===== src/rtl/pipelined_cla_adder_pkg.sv =====
`default_nettype none
// ============================================================================
// cla_pkg : shared defaults and result record for the pipelined CLA adder
// Revision: 1.0
// ============================================================================
package cla_pkg;

    localparam int DEFAULT_WIDTH = 32;
    localparam int DEFAULT_GROUP = 4;

    typedef struct packed {
        logic [DEFAULT_WIDTH-1:0] sum;
        logic                     c_out;
        logic                     ovf;
    } cla_result_t;

endpackage
`default_nettype wire


===== src/rtl/pipelined_cla_adder_if.sv =====
`default_nettype none
// ============================================================================
// pipelined_cla_adder_if : operand/result valid-ready bus of the CLA adder
// Revision: 1.0
// ============================================================================
interface pipelined_cla_adder_if
    import cla_pkg::*;
#(
    parameter int WIDTH = DEFAULT_WIDTH
);
    logic             in_valid;
    logic             in_ready;
    logic [WIDTH-1:0] a;
    logic [WIDTH-1:0] b;
    logic             c_in;
    logic             sub;
    logic             out_valid;
    logic             out_ready;
    logic [WIDTH-1:0] sum;
    logic             c_out;
    logic             ovf;

    modport master (
        output in_valid, a, b, c_in, sub, out_ready,
        input  in_ready, out_valid, sum, c_out, ovf
    );

    modport slave (
        input  in_valid, a, b, c_in, sub, out_ready,
        output in_ready, out_valid, sum, c_out, ovf
    );
endinterface
`default_nettype wire


===== src/rtl/pipelined_cla_adder_cla_group.sv =====
`default_nettype none
// ============================================================================
// cla_group : GROUP-bit carry-lookahead block producing sum, group G and P
// Revision: 1.0
// ============================================================================
module cla_group
    import cla_pkg::*;
#(
    parameter int GROUP = DEFAULT_GROUP
) (
    input  logic [GROUP-1:0] a_i,
    input  logic [GROUP-1:0] b_i,
    input  logic             c_in_i,
    output logic [GROUP-1:0] sum_o,
    output logic             g_o,
    output logic             p_o
);
    logic [GROUP-1:0] w_g;
    logic [GROUP-1:0] w_p;

    assign w_g = a_i & b_i;
    assign w_p = a_i ^ b_i;

    // G/P kept apart from the sum block so they never appear to depend on c_in_i
    always_comb begin : group_gp
        logic v_g;
        v_g = 1'b0;
        for (int i = 0; i < GROUP; i++) begin
            v_g = w_g[i] | (w_p[i] & v_g);
        end
        g_o = v_g;
        p_o = &w_p;
    end

    always_comb begin : group_sum
        logic v_c;
        v_c   = c_in_i;
        sum_o = '0;
        for (int i = 0; i < GROUP; i++) begin
            sum_o[i] = w_p[i] ^ v_c;
            v_c      = w_g[i] | (w_p[i] & v_c);
        end
    end
endmodule
`default_nettype wire


===== src/rtl/pipelined_cla_adder.sv =====
`default_nettype none
// ============================================================================
// pipelined_cla_adder : two-stage add/subtract with valid-ready flow control
// Revision: 1.0
// ============================================================================
module pipelined_cla_adder
    import cla_pkg::*;
#(
    parameter int WIDTH = DEFAULT_WIDTH,
    parameter int GROUP = DEFAULT_GROUP
) (
    input  logic                 clk,
    input  logic                 rst_n,
    pipelined_cla_adder_if.slave bus
);
    localparam int HALF = WIDTH / 2;
    localparam int NGH  = HALF / GROUP;

    logic [WIDTH-1:0] w_b_eff;
    logic             w_c_in;
    logic             w_in_ready;
    logic             w_accept;
    logic             w_adv;

    logic             v1_q, v1_d;
    logic             v2_q, v2_d;
    logic [HALF-1:0]  lo_q;
    logic [HALF-1:0]  a_hi_q;
    logic [HALF-1:0]  b_hi_q;
    logic             c_mid_q;
    logic [WIDTH-1:0] sum_q;
    logic             c_out_q;
    logic             ovf_q;

    assign w_b_eff = bus.b ^ {WIDTH{bus.sub}};
    assign w_c_in  = bus.sub | bus.c_in;

    // ---------------- stage 1: lower half ----------------
    logic [HALF-1:0] w_sum_lo;
    logic [NGH-1:0]  w_g_lo, w_p_lo, w_c_lo;
    logic            w_c_mid;

    for (genvar gi = 0; gi < NGH; gi++) begin : g_lo
        cla_group #(.GROUP(GROUP)) u_grp (
            .a_i    (bus.a[gi*GROUP +: GROUP]),
            .b_i    (w_b_eff[gi*GROUP +: GROUP]),
            .c_in_i (w_c_lo[gi]),
            .sum_o  (w_sum_lo[gi*GROUP +: GROUP]),
            .g_o    (w_g_lo[gi]),
            .p_o    (w_p_lo[gi])
        );
    end

    always_comb begin : lookahead_lo
        logic v_c;
        w_c_lo = '0;
        v_c    = w_c_in;
        for (int i = 0; i < NGH; i++) begin
            w_c_lo[i] = v_c;
            v_c       = w_g_lo[i] | (w_p_lo[i] & v_c);
        end
        w_c_mid = v_c;
    end

    // ---------------- stage 2: upper half ----------------
    logic [HALF-1:0] w_sum_hi;
    logic [NGH-1:0]  w_g_hi, w_p_hi, w_c_hi;
    logic            w_c_out;
    logic            w_c_msb;

    for (genvar gi = 0; gi < NGH; gi++) begin : g_hi
        cla_group #(.GROUP(GROUP)) u_grp (
            .a_i    (a_hi_q[gi*GROUP +: GROUP]),
            .b_i    (b_hi_q[gi*GROUP +: GROUP]),
            .c_in_i (w_c_hi[gi]),
            .sum_o  (w_sum_hi[gi*GROUP +: GROUP]),
            .g_o    (w_g_hi[gi]),
            .p_o    (w_p_hi[gi])
        );
    end

    always_comb begin : lookahead_hi
        logic v_c;
        w_c_hi = '0;
        v_c    = c_mid_q;
        for (int i = 0; i < NGH; i++) begin
            w_c_hi[i] = v_c;
            v_c       = w_g_hi[i] | (w_p_hi[i] & v_c);
        end
        w_c_out = v_c;
    end

    // Carry into the MSB recovered from its sum bit: s = a ^ b ^ c
    assign w_c_msb = w_sum_hi[HALF-1] ^ a_hi_q[HALF-1] ^ b_hi_q[HALF-1];

    // ---------------- flow control ----------------
    assign w_in_ready = ~v1_q | ~v2_q | bus.out_ready;
    assign w_accept   = bus.in_valid & w_in_ready;
    assign w_adv      = v1_q & (~v2_q | bus.out_ready);
    assign v1_d       = w_accept | (v1_q & ~w_adv);
    assign v2_d       = w_adv | (v2_q & ~bus.out_ready);

    always_ff @(posedge clk or negedge rst_n) begin
        if (!rst_n) begin
            v1_q    <= 1'b0;
            v2_q    <= 1'b0;
            sum_q   <= '0;
            c_out_q <= 1'b0;
            ovf_q   <= 1'b0;
        end else begin
            v1_q <= v1_d;
            v2_q <= v2_d;
            if (w_adv) begin
                sum_q   <= {w_sum_hi, lo_q};
                c_out_q <= w_c_out;
                ovf_q   <= w_c_msb ^ w_c_out;
            end
        end
    end

    // Stage-1 payload is meaningless while v1_q is low, so it needs no reset
    always_ff @(posedge clk) begin
        if (w_accept) begin
            lo_q    <= w_sum_lo;
            c_mid_q <= w_c_mid;
            a_hi_q  <= bus.a[WIDTH-1:HALF];
            b_hi_q  <= w_b_eff[WIDTH-1:HALF];
        end
    end

    assign bus.in_ready  = w_in_ready;
    assign bus.out_valid = v2_q;
    assign bus.sum       = sum_q;
    assign bus.c_out     = c_out_q;
    assign bus.ovf       = ovf_q;
endmodule
`default_nettype wire


===== src/flat_wrapper.sv =====
// flat-port wrapper written by rule: the top's interface ports become plain ports
module pipelined_cla_adder_flat import cla_pkg::*;
#(
    parameter int WIDTH = DEFAULT_WIDTH,
    parameter int GROUP = DEFAULT_GROUP
)
  (clk, rst_n, bus_in_valid, bus_a, bus_b, bus_c_in, bus_sub, bus_out_ready, bus_in_ready, bus_out_valid, bus_sum, bus_c_out, bus_ovf);
  pipelined_cla_adder_if #(.WIDTH(WIDTH)) bus_i ();
  input  logic clk;
  input  logic rst_n;
  input wire logic [$bits(bus_i.in_valid)-1:0] bus_in_valid;
  input wire logic [$bits(bus_i.a)-1:0] bus_a;
  input wire logic [$bits(bus_i.b)-1:0] bus_b;
  input wire logic [$bits(bus_i.c_in)-1:0] bus_c_in;
  input wire logic [$bits(bus_i.sub)-1:0] bus_sub;
  input wire logic [$bits(bus_i.out_ready)-1:0] bus_out_ready;
  output wire logic [$bits(bus_i.in_ready)-1:0] bus_in_ready;
  output wire logic [$bits(bus_i.out_valid)-1:0] bus_out_valid;
  output wire logic [$bits(bus_i.sum)-1:0] bus_sum;
  output wire logic [$bits(bus_i.c_out)-1:0] bus_c_out;
  output wire logic [$bits(bus_i.ovf)-1:0] bus_ovf;
  assign bus_i.in_valid = bus_in_valid;
  assign bus_i.a = bus_a;
  assign bus_i.b = bus_b;
  assign bus_i.c_in = bus_c_in;
  assign bus_i.sub = bus_sub;
  assign bus_i.out_ready = bus_out_ready;
  assign bus_in_ready = bus_i.in_ready;
  assign bus_out_valid = bus_i.out_valid;
  assign bus_sum = bus_i.sum;
  assign bus_c_out = bus_i.c_out;
  assign bus_ovf = bus_i.ovf;
  pipelined_cla_adder #(.WIDTH(WIDTH), .GROUP(GROUP)) u_core (.clk(clk), .rst_n(rst_n), .bus(bus_i));
endmodule

===== config.mk =====
export PLATFORM = ihp-sg13g2
export DESIGN_NAME = pipelined_cla_adder_flat
export DESIGN_NICKNAME = d
export VERILOG_FILES = /design/src/rtl/pipelined_cla_adder_pkg.sv /design/src/rtl/pipelined_cla_adder_if.sv /design/src/rtl/pipelined_cla_adder_cla_group.sv /design/src/rtl/pipelined_cla_adder.sv /design/src/flat_wrapper.sv
export SDC_FILE = /design/constraint.sdc
export NUM_CORES = 1
export LEC_CHECK = 0
export BUFFER_PORTS_ARGS = -buffer_cell sg13g2_buf_2
export CAP_MARGIN = 25
export CORE_MARGIN = 22
export CORE_UTILIZATION = 55
export DETAILED_ROUTE_END_ITERATION = 6
export PLACE_DENSITY_LB_ADDON = 0.2
export SYNTH_ARGS = -nofsm -noshare
export SYNTH_HDL_FRONTEND = slang
export SYNTH_SLANG_ARGS = --single-unit

===== constraint.sdc =====
create_clock -name clk -period 6.2 [get_ports clk]
set_clock_uncertainty 0.2 [all_clocks]
set_input_delay 1.24 -clock clk [delete_from_list [all_inputs] [get_ports clk]]
set_output_delay 1.24 -clock clk [all_outputs]
set_load 0.005 [all_outputs]

* Word level (Yosys, flattened, before mapping) *
Index checks and enable logic that the tools add are counted.

storage, ports and cells
  register bits = 85
  input port bits = 70
  output and inout bits = 36
  logic and storage cells = 195

cells by class
  bitwise logic cells = 178
  reduce and logical (&&, ||, !) cells = 8

operators by type and width
  cell                 number
  bitwise OR 1 bit     62
  bitwise AND 1 bit    60
  XOR 1 bit            35
  bitwise AND 4 bit    8
  AND reduction 4 bit  8
  XOR 32 bit           1
  XOR 4 bit            8
  inverter 1 bit       4

* Longest topological paths before layout *
Gate-level depths: netlist (run 1).

  depth in word-level cells = 22
  depth in mapped cells = 13
  mapped depth without buffers = 11

* Modules after synthesis *
A second synthesis (run 1) with hierarchy kept.

unflattened totals
  cells, all modules = 532
  area total of the unflattened synthesis = 9508.9 um^2

by module, submodules not included
  module               instances  cells an instance  area an instance (um^2)  seq. area each (um^2)
  pipelined_cla_adder  1          268                6664.3                   4164.0
  cla_group            8          33                 355.6                    0.0

* Least setup slack after synthesis (run 1) *
No wires, ideal clock.

  path kind = input-to-reg
  from = in bus_a[0]
  to = reg u_core.lo_q[14]
  setup time = 0.126 ns
  arrival = 2.682 ns
  data required time = 5.874 ns
  slack = 3.192 ns
  stages on the path = 12
  path buffers = 1
  path through = buf_8 a21o_1 a22oi_1 or3_2 nand3_1 a22oi_1 nand2_2 a221oi_1 nand2_2 a221oi_1 xor2_1 o21ai_1

on the way
  longest elaborated chain between the ends = 17
  elaborated cells between the ends (all ways) = 20
  classes of those cells = 19 x bitwise; 1 x reduce/logical

ends and longest elaborated chain
  item                    line                                 text
  start: declaration      flat_wrapper.sv:12                   input wire logic [$bits(bus_i.a)-1:0] bus_a;
  bitwise AND 4 bit       pipelined_cla_adder_cla_group.sv:21  assign w_g = a_i & b_i;
  bitwise AND 1 bit       pipelined_cla_adder_cla_group.sv:29  v_g = w_g[i] | (w_p[i] & v_g);
  bitwise OR 1 bit        pipelined_cla_adder_cla_group.sv:29
  bitwise AND 1 bit       pipelined_cla_adder_cla_group.sv:29
  bitwise OR 1 bit        pipelined_cla_adder_cla_group.sv:29
  bitwise AND 1 bit       pipelined_cla_adder_cla_group.sv:29
  bitwise OR 1 bit        pipelined_cla_adder_cla_group.sv:29
  bitwise OR 1 bit (*)    pipelined_cla_adder.sv:60            v_c = w_g_lo[i] | (w_p_lo[i] & v_c);
  bitwise AND 1 bit (*)   pipelined_cla_adder.sv:60
  bitwise OR 1 bit (*)    pipelined_cla_adder.sv:60
  bitwise AND 1 bit (*)   pipelined_cla_adder.sv:60
  bitwise OR 1 bit (*)    pipelined_cla_adder.sv:60
  bitwise AND 1 bit (*)   pipelined_cla_adder_cla_group.sv:41  v_c = w_g[i] | (w_p[i] & v_c);
  bitwise OR 1 bit (*)    pipelined_cla_adder_cla_group.sv:41
  bitwise AND 1 bit (*)   pipelined_cla_adder_cla_group.sv:41
  bitwise OR 1 bit (*)    pipelined_cla_adder_cla_group.sv:41
  XOR 1 bit (*)           pipelined_cla_adder_cla_group.sv:40  sum_o[i] = w_p[i] ^ v_c;
  end signal: assignment  pipelined_cla_adder.sv:124           lo_q <= w_sum_lo;
  end: declaration        pipelined_cla_adder.sv:27            logic [HALF-1:0] lo_q;

Mark *: on every way between the ends. The rest lies on a longest branch, timed or not.
A chain may end at the register's enable or synchronous reset.

* Final worst setup path (run 1) *
  from = in bus_out_ready
  to = out bus_in_ready

on the way
  longest elaborated chain between the ends = 1

ends and longest elaborated chain
  item                line                       text
  start: declaration  flat_wrapper.sv:16         input wire logic [$bits(bus_i.out_ready)-1:0] bus_out_ready;
  bitwise OR 1 bit    pipelined_cla_adder.sv:97  assign w_in_ready = ~v1_q | ~v2_q | bus.out_ready;
  end: declaration    flat_wrapper.sv:17         output wire logic [$bits(bus_i.in_ready)-1:0] bus_in_ready;

Every way passes these cells.

==> flow_summary.toml, run 1 <==
[run_status]
status = "finished with violations"
violations = "fanout limit"

[worst_setup_path]
max_stage_delay_ps = 170
critPathSlowestCell = "nand3b_1"
crit_arrival_ps = 1590
cp-start-kind = "input port"
crit_type = "in -> out"
cp_common_cell = "buf_2"
worstPathMaxFanout = 4
r2r_setup_slack_ps = 4010
critPathRequiredTime_ps = 4760
reg2reg_from = "u_core.b_hi_q[3]$_DFFE_PP_"
rr_worst_depth = 10
r2r-end = "u_core.bus.sum[31]$_DFFE_PN0P_"
path_cells = "buf_2, nand3b_1, buf_2"
end_kind = "primary output"
endpoint = "bus_in_ready"
startpoint = "bus_out_ready"

[route]
highest_layer = "Metal4"
vias = 4987
antenna_left = 0
via_per_inst = 5.806
post-route-drc-count = 0
dr_wl_metal3_um = 8160
drt_iter0_drc = 302
dr_wl_metal4_um = 593
drt_pass1_iterations = 5
wl_metal2_um = 10990
routedWlPerCell_um = 22.99
wl_um = 19750

[sta]
fmax_mhz = 329.8
setup_viol = 0
rsz0062_at_grt = "no"
maxSlewHeadroom_pct = 83.43
timing.setup.tns_ps = 0
hold_viol = 0
finalCriticalPeriod_ps = 3032
worst_pin_slew_ps = 415.4
finalCritPeriodShare_pct = 48.90
drv_fanout = 1
slew_violations = 0
whs_ps = 81.81

[yosys]
yosys_warnings = 1
synth.area.top_cells = "dfrbpq_1 40%, xnor2_1 9.4%, o21ai_1 7.5%"
syn_area_sq_um = 10320
synth.distinct_cells = 34
synth_area_per_cell_sq_um = 14.96
synthCells = 690
synthFlopType = "dfrbpq_1"
ys_seq_area_share_pct = 40.35
yosysTopAreaCellShare_pct = 40.35
ys_seq_elements = 85
yosys.area.top_type = "dfrbpq_1"

[placed_design]
hpwl_um = 16200
port_buffers = 105
place_congestion = 0.5432

[clocking]
clock_path_buffers = 2
cts_max_level = 4
cts_buffers = 17
postCtsHoldBufs = 0
cts-root-buf = "buf_4"
clk_pin_slew_ps = 30
ctsResizeCount = 0
cts_setup_buffers = 0
insertion_delay_ps = 340
clock_sinks = 85
cts_tree = "built"

[floorplan]
tap_cells = 0
die_w_um = 181.0
fp.dieH_um = 181.0
start_util_pct = 55.44
core-area_sq_um = 18620
rows = 36
io_pins = 106
die_area_sq_um = 32750

[global_route]
grt_pass1_vias = 5106
grt_overflow = 0
grt_max_degree = 17
grt_pass1_wl_um = 31700
track_usage_pct = 8.193
antenna_found_initial = 0

[cells_and_area]
fin_nets = 920
final_cell_mix = "105 x buf_2, 85 x o21ai_1, 85 x dfrbpq_1"
seq_area_sq_um = 4164
multiInputGateArea_sq_um = 5634
area_delta_synth_final_pct = 15.86
mostFrequentLayoutCell = "buf_2"
num_antenna_cells = 0
fill_cells = 986
post_route_cells_drive_above_1_share_pct = 14.78

[pwr]
irDropWorstVdd_uv = 3186
internal_power_uw = 1343
switching_share_pct = 23.64
power_leakage_uw = 0.4801
seqPwrFrac_pct = 57.1
p_comb_share_pct = 23.3
clkPwrFrac_pct = 19.6
p_switching_uw = 416.0
power_density_nw_per_um2 = 147.1

[flow_run]
maxCapViolCount = 0

[min_path]
hold_class = "reg -> reg"
how the worst min path moves through the flow:
stage | start | end | slack, ps | cells after the start
after floorplan | u_core.lo_q[15]$_DFFE_PP_ | u_core.lo_q[15]$_DFFE_PP_ | 60 | 2
after global placement | u_core.bus.sum[23]$_DFFE_PN0P_ | u_core.bus.sum[23]$_DFFE_PN0P_ | 70 | 2
after detailed placement | u_core.lo_q[6]$_DFFE_PP_ | u_core.lo_q[6]$_DFFE_PP_ | 80 | 2
after CTS | u_core.lo_q[6]$_DFFE_PP_ | u_core.lo_q[6]$_DFFE_PP_ | 90 | 2
after global routing | u_core.bus.sum[30]$_DFFE_PN0P_ | u_core.bus.sum[30]$_DFFE_PN0P_ | 100 | 2
final | u_core.bus.sum[18]$_DFFE_PN0P_ | u_core.bus.sum[18]$_DFFE_PN0P_ | 80 | 2
metrics by stage:
step | instance area [sq um] | setup slack, ps | std cells | util, % | total power, uW
after CTS | 11960 | 3161 | 859 | 64.23 | 1772
final | 11960 | 3168 | 859 | 64.23 | 1759
after global placement | 11510 | 2953 | 831 | 61.80 | 1406
after floorplan | 10670 | 3192 | 738 | - | 1263
after global routing | 11960 | 3070 | 859 | 64.23 | 1851
after detailed placement | 11510 | 2856 | 831 | 61.80 | 1426
worst max-delay path: cells and delay by family:
kind | cells | cell delay, ps
buffers and inverters | 2 | 190
and+or+nand+nor | 1 | 170
per-layer routing:
metal   global-route usage (%)  vias to the layer above
Metal5                       0                        -
Metal3                   12.12                      114
Metal4                  0.1234                        0
Metal1                       -                     2684
Metal2                   21.69                     2189
logic make-up after synthesis:
group | count (synthesis) | share of synthesized area [%]
other | 1 | 0.07033
DFF | 85 | 40.35
AOI/OAI and AO/OA | 163 | 15.68
and+or+nand+nor | 246 | 20.38
muxes | 35 | 6.154
xor gates and xnor gates | 88 | 12.38
buffers and inverters | 72 | 4.993
sequential cells by signal, summed over array words and instances (netlist names):
register and count:
u_core.lo_q 16, u_core.c_mid_q 1, u_core.bus.sum 32, u_core.bus.out_valid 1
u_core.a_hi_q 16, u_core.b_hi_q 16, u_core.v1_q 1, u_core.bus.ovf 1
u_core.bus.c_out 1
synthesized netlist by cell type, drive strengths merged (19+ instances only):
cell type / count
inv: 21
dfrbpq: 85
buf: 51
nor2b: 21
a21oi: 41
o21ai: 85
nand3: 20
xnor2: 67
nand2b: 19
nor3: 20
xor2: 21
nand2: 75
nor2: 39
and2: 19
mux2: 35
power by group through the flow:
stage	registers, uW	clock network (uW)	logic (uW)
after detailed placement	1010	0	413
after global routing	1020	373	458
after floorplan	987	0	275
after global placement	1010	0	398
after CTS	1010	351	414
final	1000	344	410
area by class of cell:
class | instances | area share [%]
timing repair buffer | 144 | 10.33
clock buffer | 17 | 3.278
tie | 49 | 2.974
sequential | 85 | 34.83
multi-input combinational | 532 | 47.12
clock inverter | 11 | 0.5008
inverter | 21 | 0.9712
(Power assumes the default switching activity.)
==> run 2, diff against run 1 <==
- CORE_UTILIZATION: 55 -> 52
- clock period: 6.2 -> 2.5 ns (I/O delays scaled with it)
==> run 2 against run 1 <==
The run still ends with fanout limit unresolved. Core utilization decreased by 1.3 points. Non-clock buffer count increased by 7. Setup slack got worse by 2900 ps.
==> flow_summary.toml, run 2 (synthesis gave the netlist of run 1 again) <==
[sta]
fmax_mhz = 446.9
setup_viol = 0
maxSlewHeadroom_pct = 82.71
setup_slack_ps = 262.1
timing.setup.tns_ps = 0
finalCritPeriodShare_pct = 89.51
finalCriticalPeriod_ps = 2238
slew_violations = 0
drv_fanout = 1
rsz0062_at_grt = "no"
worst_pin_slew_ps = 433.5
whs_ps = 79.00
hold_viol = 0

[floorplan]
die_area_sq_um = 34180
tap_cells = 0
start_util_pct = 52.47
core-area_sq_um = 19670
fp.dieH_um = 184.9
rows = 37
die_w_um = 184.9
io_pins = 106

[cells_and_area]
final_cell_mix = "108 x buf_2, 85 x o21ai_1, 85 x dfrbpq_1"
fin_nets = 927
num_antenna_cells = 0
mostFrequentLayoutCell = "buf_2"
post_route_cells_drive_above_1_share_pct = 15.01
design_area_sq_um = 12370
area_delta_synth_final_pct = 19.87
largest_register_ffs = 32

[global_route]
grt_overflow = 0
grt_pass1_wl_um = 31380
grt_pass1_vias = 5055
track_usage_pct = 7.939
antenna_found_initial = 0
grt_max_degree = 17

[route]
drt_pass1_iterations = 4
wl_um = 19830
routedWlPerCell_um = 22.90
drt_iter0_drc = 257
antenna_left = 0
post-route-drc-count = 0
via_per_inst = 5.842
vias = 5059

[worst_setup_path]
path_cells = "a221oi_1, o21ai_1, nand2_1, nor3_1, or4_1, a221oi_1, nand3_1, a21oi_1, xnor2_1, o21ai_1"
crit_arrival_ps = 2210
critPathSlowestCell = "a221oi_1"
crit_type = "reg -> reg"
r2r_setup_slack_ps = 260
reg2reg_from = "u_core.b_hi_q[3]$_DFFE_PP_"
rr_worst_depth = 10
crit_family = "compound AO/OA/AOI/OAI gates"
r2r-end = "u_core.bus.sum[31]$_DFFE_PN0P_"
end_kind = "register"
critPathRequiredTime_ps = 2470
cp-start-kind = "register"
path_buf_inv = 0
max_stage_delay_ps = 380
worstPathMaxFanout = 8

[pwr]
power_density_nw_per_um2 = 397.6
power_leakage_uw = 0.5293
irDropWorstVdd_uv = 7245

[flow_run]
maxCapViolCount = 0

[clocking]
clk_pin_slew_ps = 30
cts_setup_buffers = 0
cts_max_level = 4
clock_path_buffers = 2
postCtsHoldBufs = 0
cts_buffers = 17
clock_sinks = 85
cts-root-buf = "buf_8"
insertion_delay_ps = 300
cts_tree = "built"
ctsResizeCount = 0

[placed_design]
place_congestion = 0.5282
post-place-ws_ps = 60.51
port_buffers = 105
placed_cell_area_sq_um = 11560
hpwl_um = 16230

[min_path]
hold_class = "reg -> reg"
whs_endpoint = "u_core.lo_q[8]$_DFFE_PP_"
whs_path_depth = 2
holdCritStartpoint = "u_core.lo_q[8]$_DFFE_PP_"

[run_status]
status = "finished with violations"
violations = "fanout limit"
==> run 2: cell types whose count changed in the layout (fill, tap and decap cells not counted) <==
cell | previous run | this run
buf_16 | 0 | 16
buf_8 | 16 | 1
buf_1 | 39 | 43
buf_2 | 105 | 108
buf_4 | 1 | 0
==> run 2: where the power goes <==
part,switching (uW),internal [uW]
Sequential,167,2320
Combinational,508,518
Clock,433,970
Total,1110,3810
==> run 2: final cells by class <==
| class | instances | area, sq um |
|---|---|---|
| inverter | 21 | 116.1 |
| sequential | 85 | 4164 |
| clock buffer | 17 | 749.3 |
| fill | 1045 | 7299 |
| multi-input combinational | 532 | 5634 |
| timing repair buffer | 151 | 1292 |
| clock inverter | 11 | 59.88 |
| tie | 49 | 355.6 |
==> run 2: per-layer routing <==
metal	wire (um)	vias to the layer above	track usage, %
Metal4	408	0	0
Metal3	8414	90	11.77
Metal1	-	2700	-
Metal2	11010	2269	21.09
Metal5	0	-	0
==> run 2: through the flow <==
stage | total power [uW] | utilization [%] | instances
3_3_place_gp | 3494 | 58.78 | 838
2_1_floorplan | 3132 | - | 738
6_report | 4919 | 62.89 | 866
5_1_grt | 5154 | 62.89 | 866
4_1_cts | 4959 | 62.89 | 866
3_5_place_dp | 3537 | 58.78 | 838
==> run 2: tightest hold or removal path: cells and delay by family (launching register included) <==
family	cells	cell delay, ps
flip-flops	1	170
AND/OR/NAND/NOR	1	30
AO/OA/AOI/OAI	1	40
==> run 2: how the worst max path moves through the flow <==
stage                               startpoint                              to  slack (ps)  depth (start not counted)
floorplan                             bus_a[0]       u_core.lo_q[14]$_DFFE_PP_         230                         12
global placement                      bus_a[0]       u_core.lo_q[14]$_DFFE_PP_         140                         13
detailed placement                    bus_a[0]       u_core.lo_q[14]$_DFFE_PP_          60                         12
CTS                 u_core.b_hi_q[3]$_DFFE_PP_  u_core.bus.sum[31]$_DFFE_PN0P_         270                         10
global route        u_core.b_hi_q[3]$_DFFE_PP_  u_core.bus.sum[31]$_DFFE_PN0P_         110                         10
finish              u_core.b_hi_q[3]$_DFFE_PP_  u_core.bus.sum[31]$_DFFE_PN0P_         260                         10
==> run 3, diff against run 2 <==
- ABC_AREA: unset -> 1
- CORE_UTILIZATION: 52 -> 50
- RECOVER_POWER: unset -> 50
==> run 3 against run 2 <==
Global-route usage decreased by 1.1 points. Register-to-register slack improved by 220 ps. The run still ends with fanout limit unresolved. Fmax increased by 6.4%. Critical path depth increased by 4. Wire length decreased by 26%. Sequential power decreased by 3%. Total power decreased by 16%. Die area decreased by 11%. Hold slack improved by 18 ps. Clock power decreased by 40%. Combinational power decreased by 16%. Largest cell class is now sequential cells.
==> flow_summary.toml, run 3 <==
[cells_and_area]
fill_cells = 926
num_antenna_cells = 0
area_delta_synth_final_pct = 20.65
final_cells = 713
multiInputGateArea_sq_um = 3943
fin_nets = 774
seq_area_sq_um = 4164
fin_util_pct = 61.32
design_area_sq_um = 10250
post_route_cells_drive_above_1_share_pct = 18.09
largest_register_ffs = 32
final_cell_mix = "86 x nand2_1, 86 x buf_2, 85 x dfrbpq_1"

[clocking]
clock_sinks = 85
cts_max_level = 4
insertion_delay_ps = 330
cts-root-buf = "buf_4"
cts_tree = "built"
clk_pin_slew_ps = 30
clock_path_buffers = 2
cts_buffers = 17
cts_setup_buffers = 0
ctsResizeCount = 0
postCtsHoldBufs = 0

[placed_design]
port_buffers = 105
place_congestion = 0.5133
placed_cell_area_sq_um = 9836
hpwl_um = 12340
dp_cells = 685

[sta]
hold_viol = 0
finalCritPeriodShare_pct = 84.16
drv_fanout = 1
fmax_mhz = 475.3
slew_violations = 0
setup_viol = 0
timing.setup.tns_ps = 0
worst_pin_slew_ps = 255.1
finalCriticalPeriod_ps = 2104
maxSlewHeadroom_pct = 89.83
rsz0062_at_grt = "no"

[worst_setup_path]
critPathRequiredTime_ps = 2520
end_kind = "register"
cp_common_cell = "nand2_2"
crit_family = "buffers and inverters"
max_stage_delay_ps = 250
r2r_setup_slack_ps = 480
path_buf_inv = 4
crit_type = "in -> reg"
path_cells = "buf_1, buf_1, buf_1, buf_1, xor2_1, xor2_1, nand2_2, nand2_2, nand2_2, nand2_2, nand2_2, nand3_1, nand3_1, nand2_1"
critPathSlowestCell = "buf_1"
crit_arrival_ps = 2120
cp-start-kind = "input port"
worstPathMaxFanout = 8

[route]
via_per_inst = 5.052
wl_um = 14690
antenna_left = 0
drt_iter0_drc = 118
routedWlPerCell_um = 20.60
drt_pass1_iterations = 4
post-route-drc-count = 0
vias = 3602

[global_route]
antenna_found_initial = 0
grt_pass1_vias = 3895
grt_max_degree = 17
grt_overflow = 0
track_usage_pct = 6.823
grt_pass1_wl_um = 23760

[yosys]
yosys_warnings = 1
synth.distinct_cells = 28
synthFlopType = "dfrbpq_1"
synth_area_per_cell_sq_um = 16.50
netlist_top_cells_count = "86 x nand2_1, 85 x dfrbpq_1, 49 x nor2_1"
synthCells = 515
synth.most_common_cell = "nand2_1"
synth.area.top_cells = "dfrbpq_1 49%, nand2_1 7.3%, xnor2_1 7.0%"
syn_area_sq_um = 8497
ys_seq_elements = 85
yosys.area.top_type = "dfrbpq_1"
ys_seq_area_share_pct = 49.01
yosysTopAreaCellShare_pct = 49.01

[floorplan]
die_w_um = 174.4
core-area_sq_um = 16720
fp.dieH_um = 174.4
die_area_sq_um = 30400
start_util_pct = 50.82
rows = 34
tap_cells = 0
io_pins = 106

[run_status]
violations = "fanout limit"
status = "finished with violations"

[min_path]
hold_class = "reg -> reg"

[pwr]
p_total_uw = 4130
irDropWorstVdd_uv = 3486
power_leakage_uw = 0.4541
power_density_nw_per_um2 = 402.9

[flow_run]
maxCapViolCount = 0
-- run 3: cell types whose count changed in the layout (fill, tap and decap cells not counted), sizes merged, moves of 12 or more --
cell	change
nand2b	-12
nor2b	-16
nor3	-18
and2	-19
o21ai	-50
nand2	+35
xor2	+12
xnor2	-26
a221oi	-13
-- run 3: worst paths after layout --
| kind | endpoint | startpoint | depth (start not counted) |
|---|---|---|---|
| max | u_core.lo_q[15]$_DFFE_PP_ | bus_sub | 14 |
| min | u_core.bus.out_valid$_DFF_PN0_ | u_core.v1_q$_DFF_PN0_ | 1 |
| max reg2reg | u_core.bus.sum[31]$_DFFE_PN0P_ | u_core.b_hi_q[0]$_DFFE_PP_ | 22 |
| min reg2reg | u_core.bus.out_valid$_DFF_PN0_ | u_core.v1_q$_DFF_PN0_ | 1 |
| max in group asynchronous | u_core.bus.sum[25]$_DFFE_PN0P_ | rst_n | 3 |
| min in group asynchronous | u_core.bus.sum[2]$_DFFE_PN0P_ | rst_n | 1 |
-- run 3: cells by family (layout without fill, tap and decap cells) --
group | count (synthesis) | in the layout | synth area share [%]
buffers and inverters | 48 | 198 | 4.506
AND/OR/NAND/NOR | 206 | 206 | 19.82
flip-flops | 85 | 85 | 49.01
other | 1 | 49 | 0.08542
multiplexers | 26 | 26 | 5.552
XOR/XNOR | 74 | 74 | 12.64
AO/OA/AOI/OAI | 75 | 75 | 8.391
-- run 3: worst reg2reg max path, stage by stage (launching register included) --
cell	delay, ps
dfrbpq_1	200
xor2_1	150
nand2_1	70
o21ai_1	70
nand2_1	70
o21ai_1	90
nand2_2	80
nand2_2	50
nand2_1	60
nand2_2	60
nand3_1	100
nand2_2	70
nand3_1	90
nand2_2	60
nand2_2	60
nand2_2	50
nand2_1	70
nand2_2	60
nand2_2	70
nand2_2	40
nand2_1	50
nand3_1	40
nand2_1	40
-- run 3: area by class of cell --
cell class / count / area share, %
clock buffers: 17 / 3.823
tie cells: 49 / 3.469
repair buffers: 141 / 11.50
multi-input cells: 381 / 38.46
clock inverters: 11 / 0.5841
flip-flops and latches: 85 / 40.62
inverters: 29 / 1.540
-- run 3: through the flow --
stage	setup slack (ps)	hold slack [ps]
6_report	396.0	97.46
5_1_grt	156.1	110.5
4_1_cts	430.9	99.02
3_5_place_dp	83.20	86.43
3_3_place_gp	133.3	81.81
2_1_floorplan	390.9	71.10
-- run 3: where the power goes --
part           switching [uW]  internal (uW)  total, uW
registers                 133           2290       2420
logic                     436            425        861
clock network             349            495        844
-- run 3: layer usage --
metal / vias up / GRT usage (%) / wire, um
Metal1: 2065 / - / -
Metal2: 1515 / 18.16 / 8654
Metal3: 22 / 10.10 / 5878
Metal4: 0 / 0 / 153
Metal5: - / 0 / 0
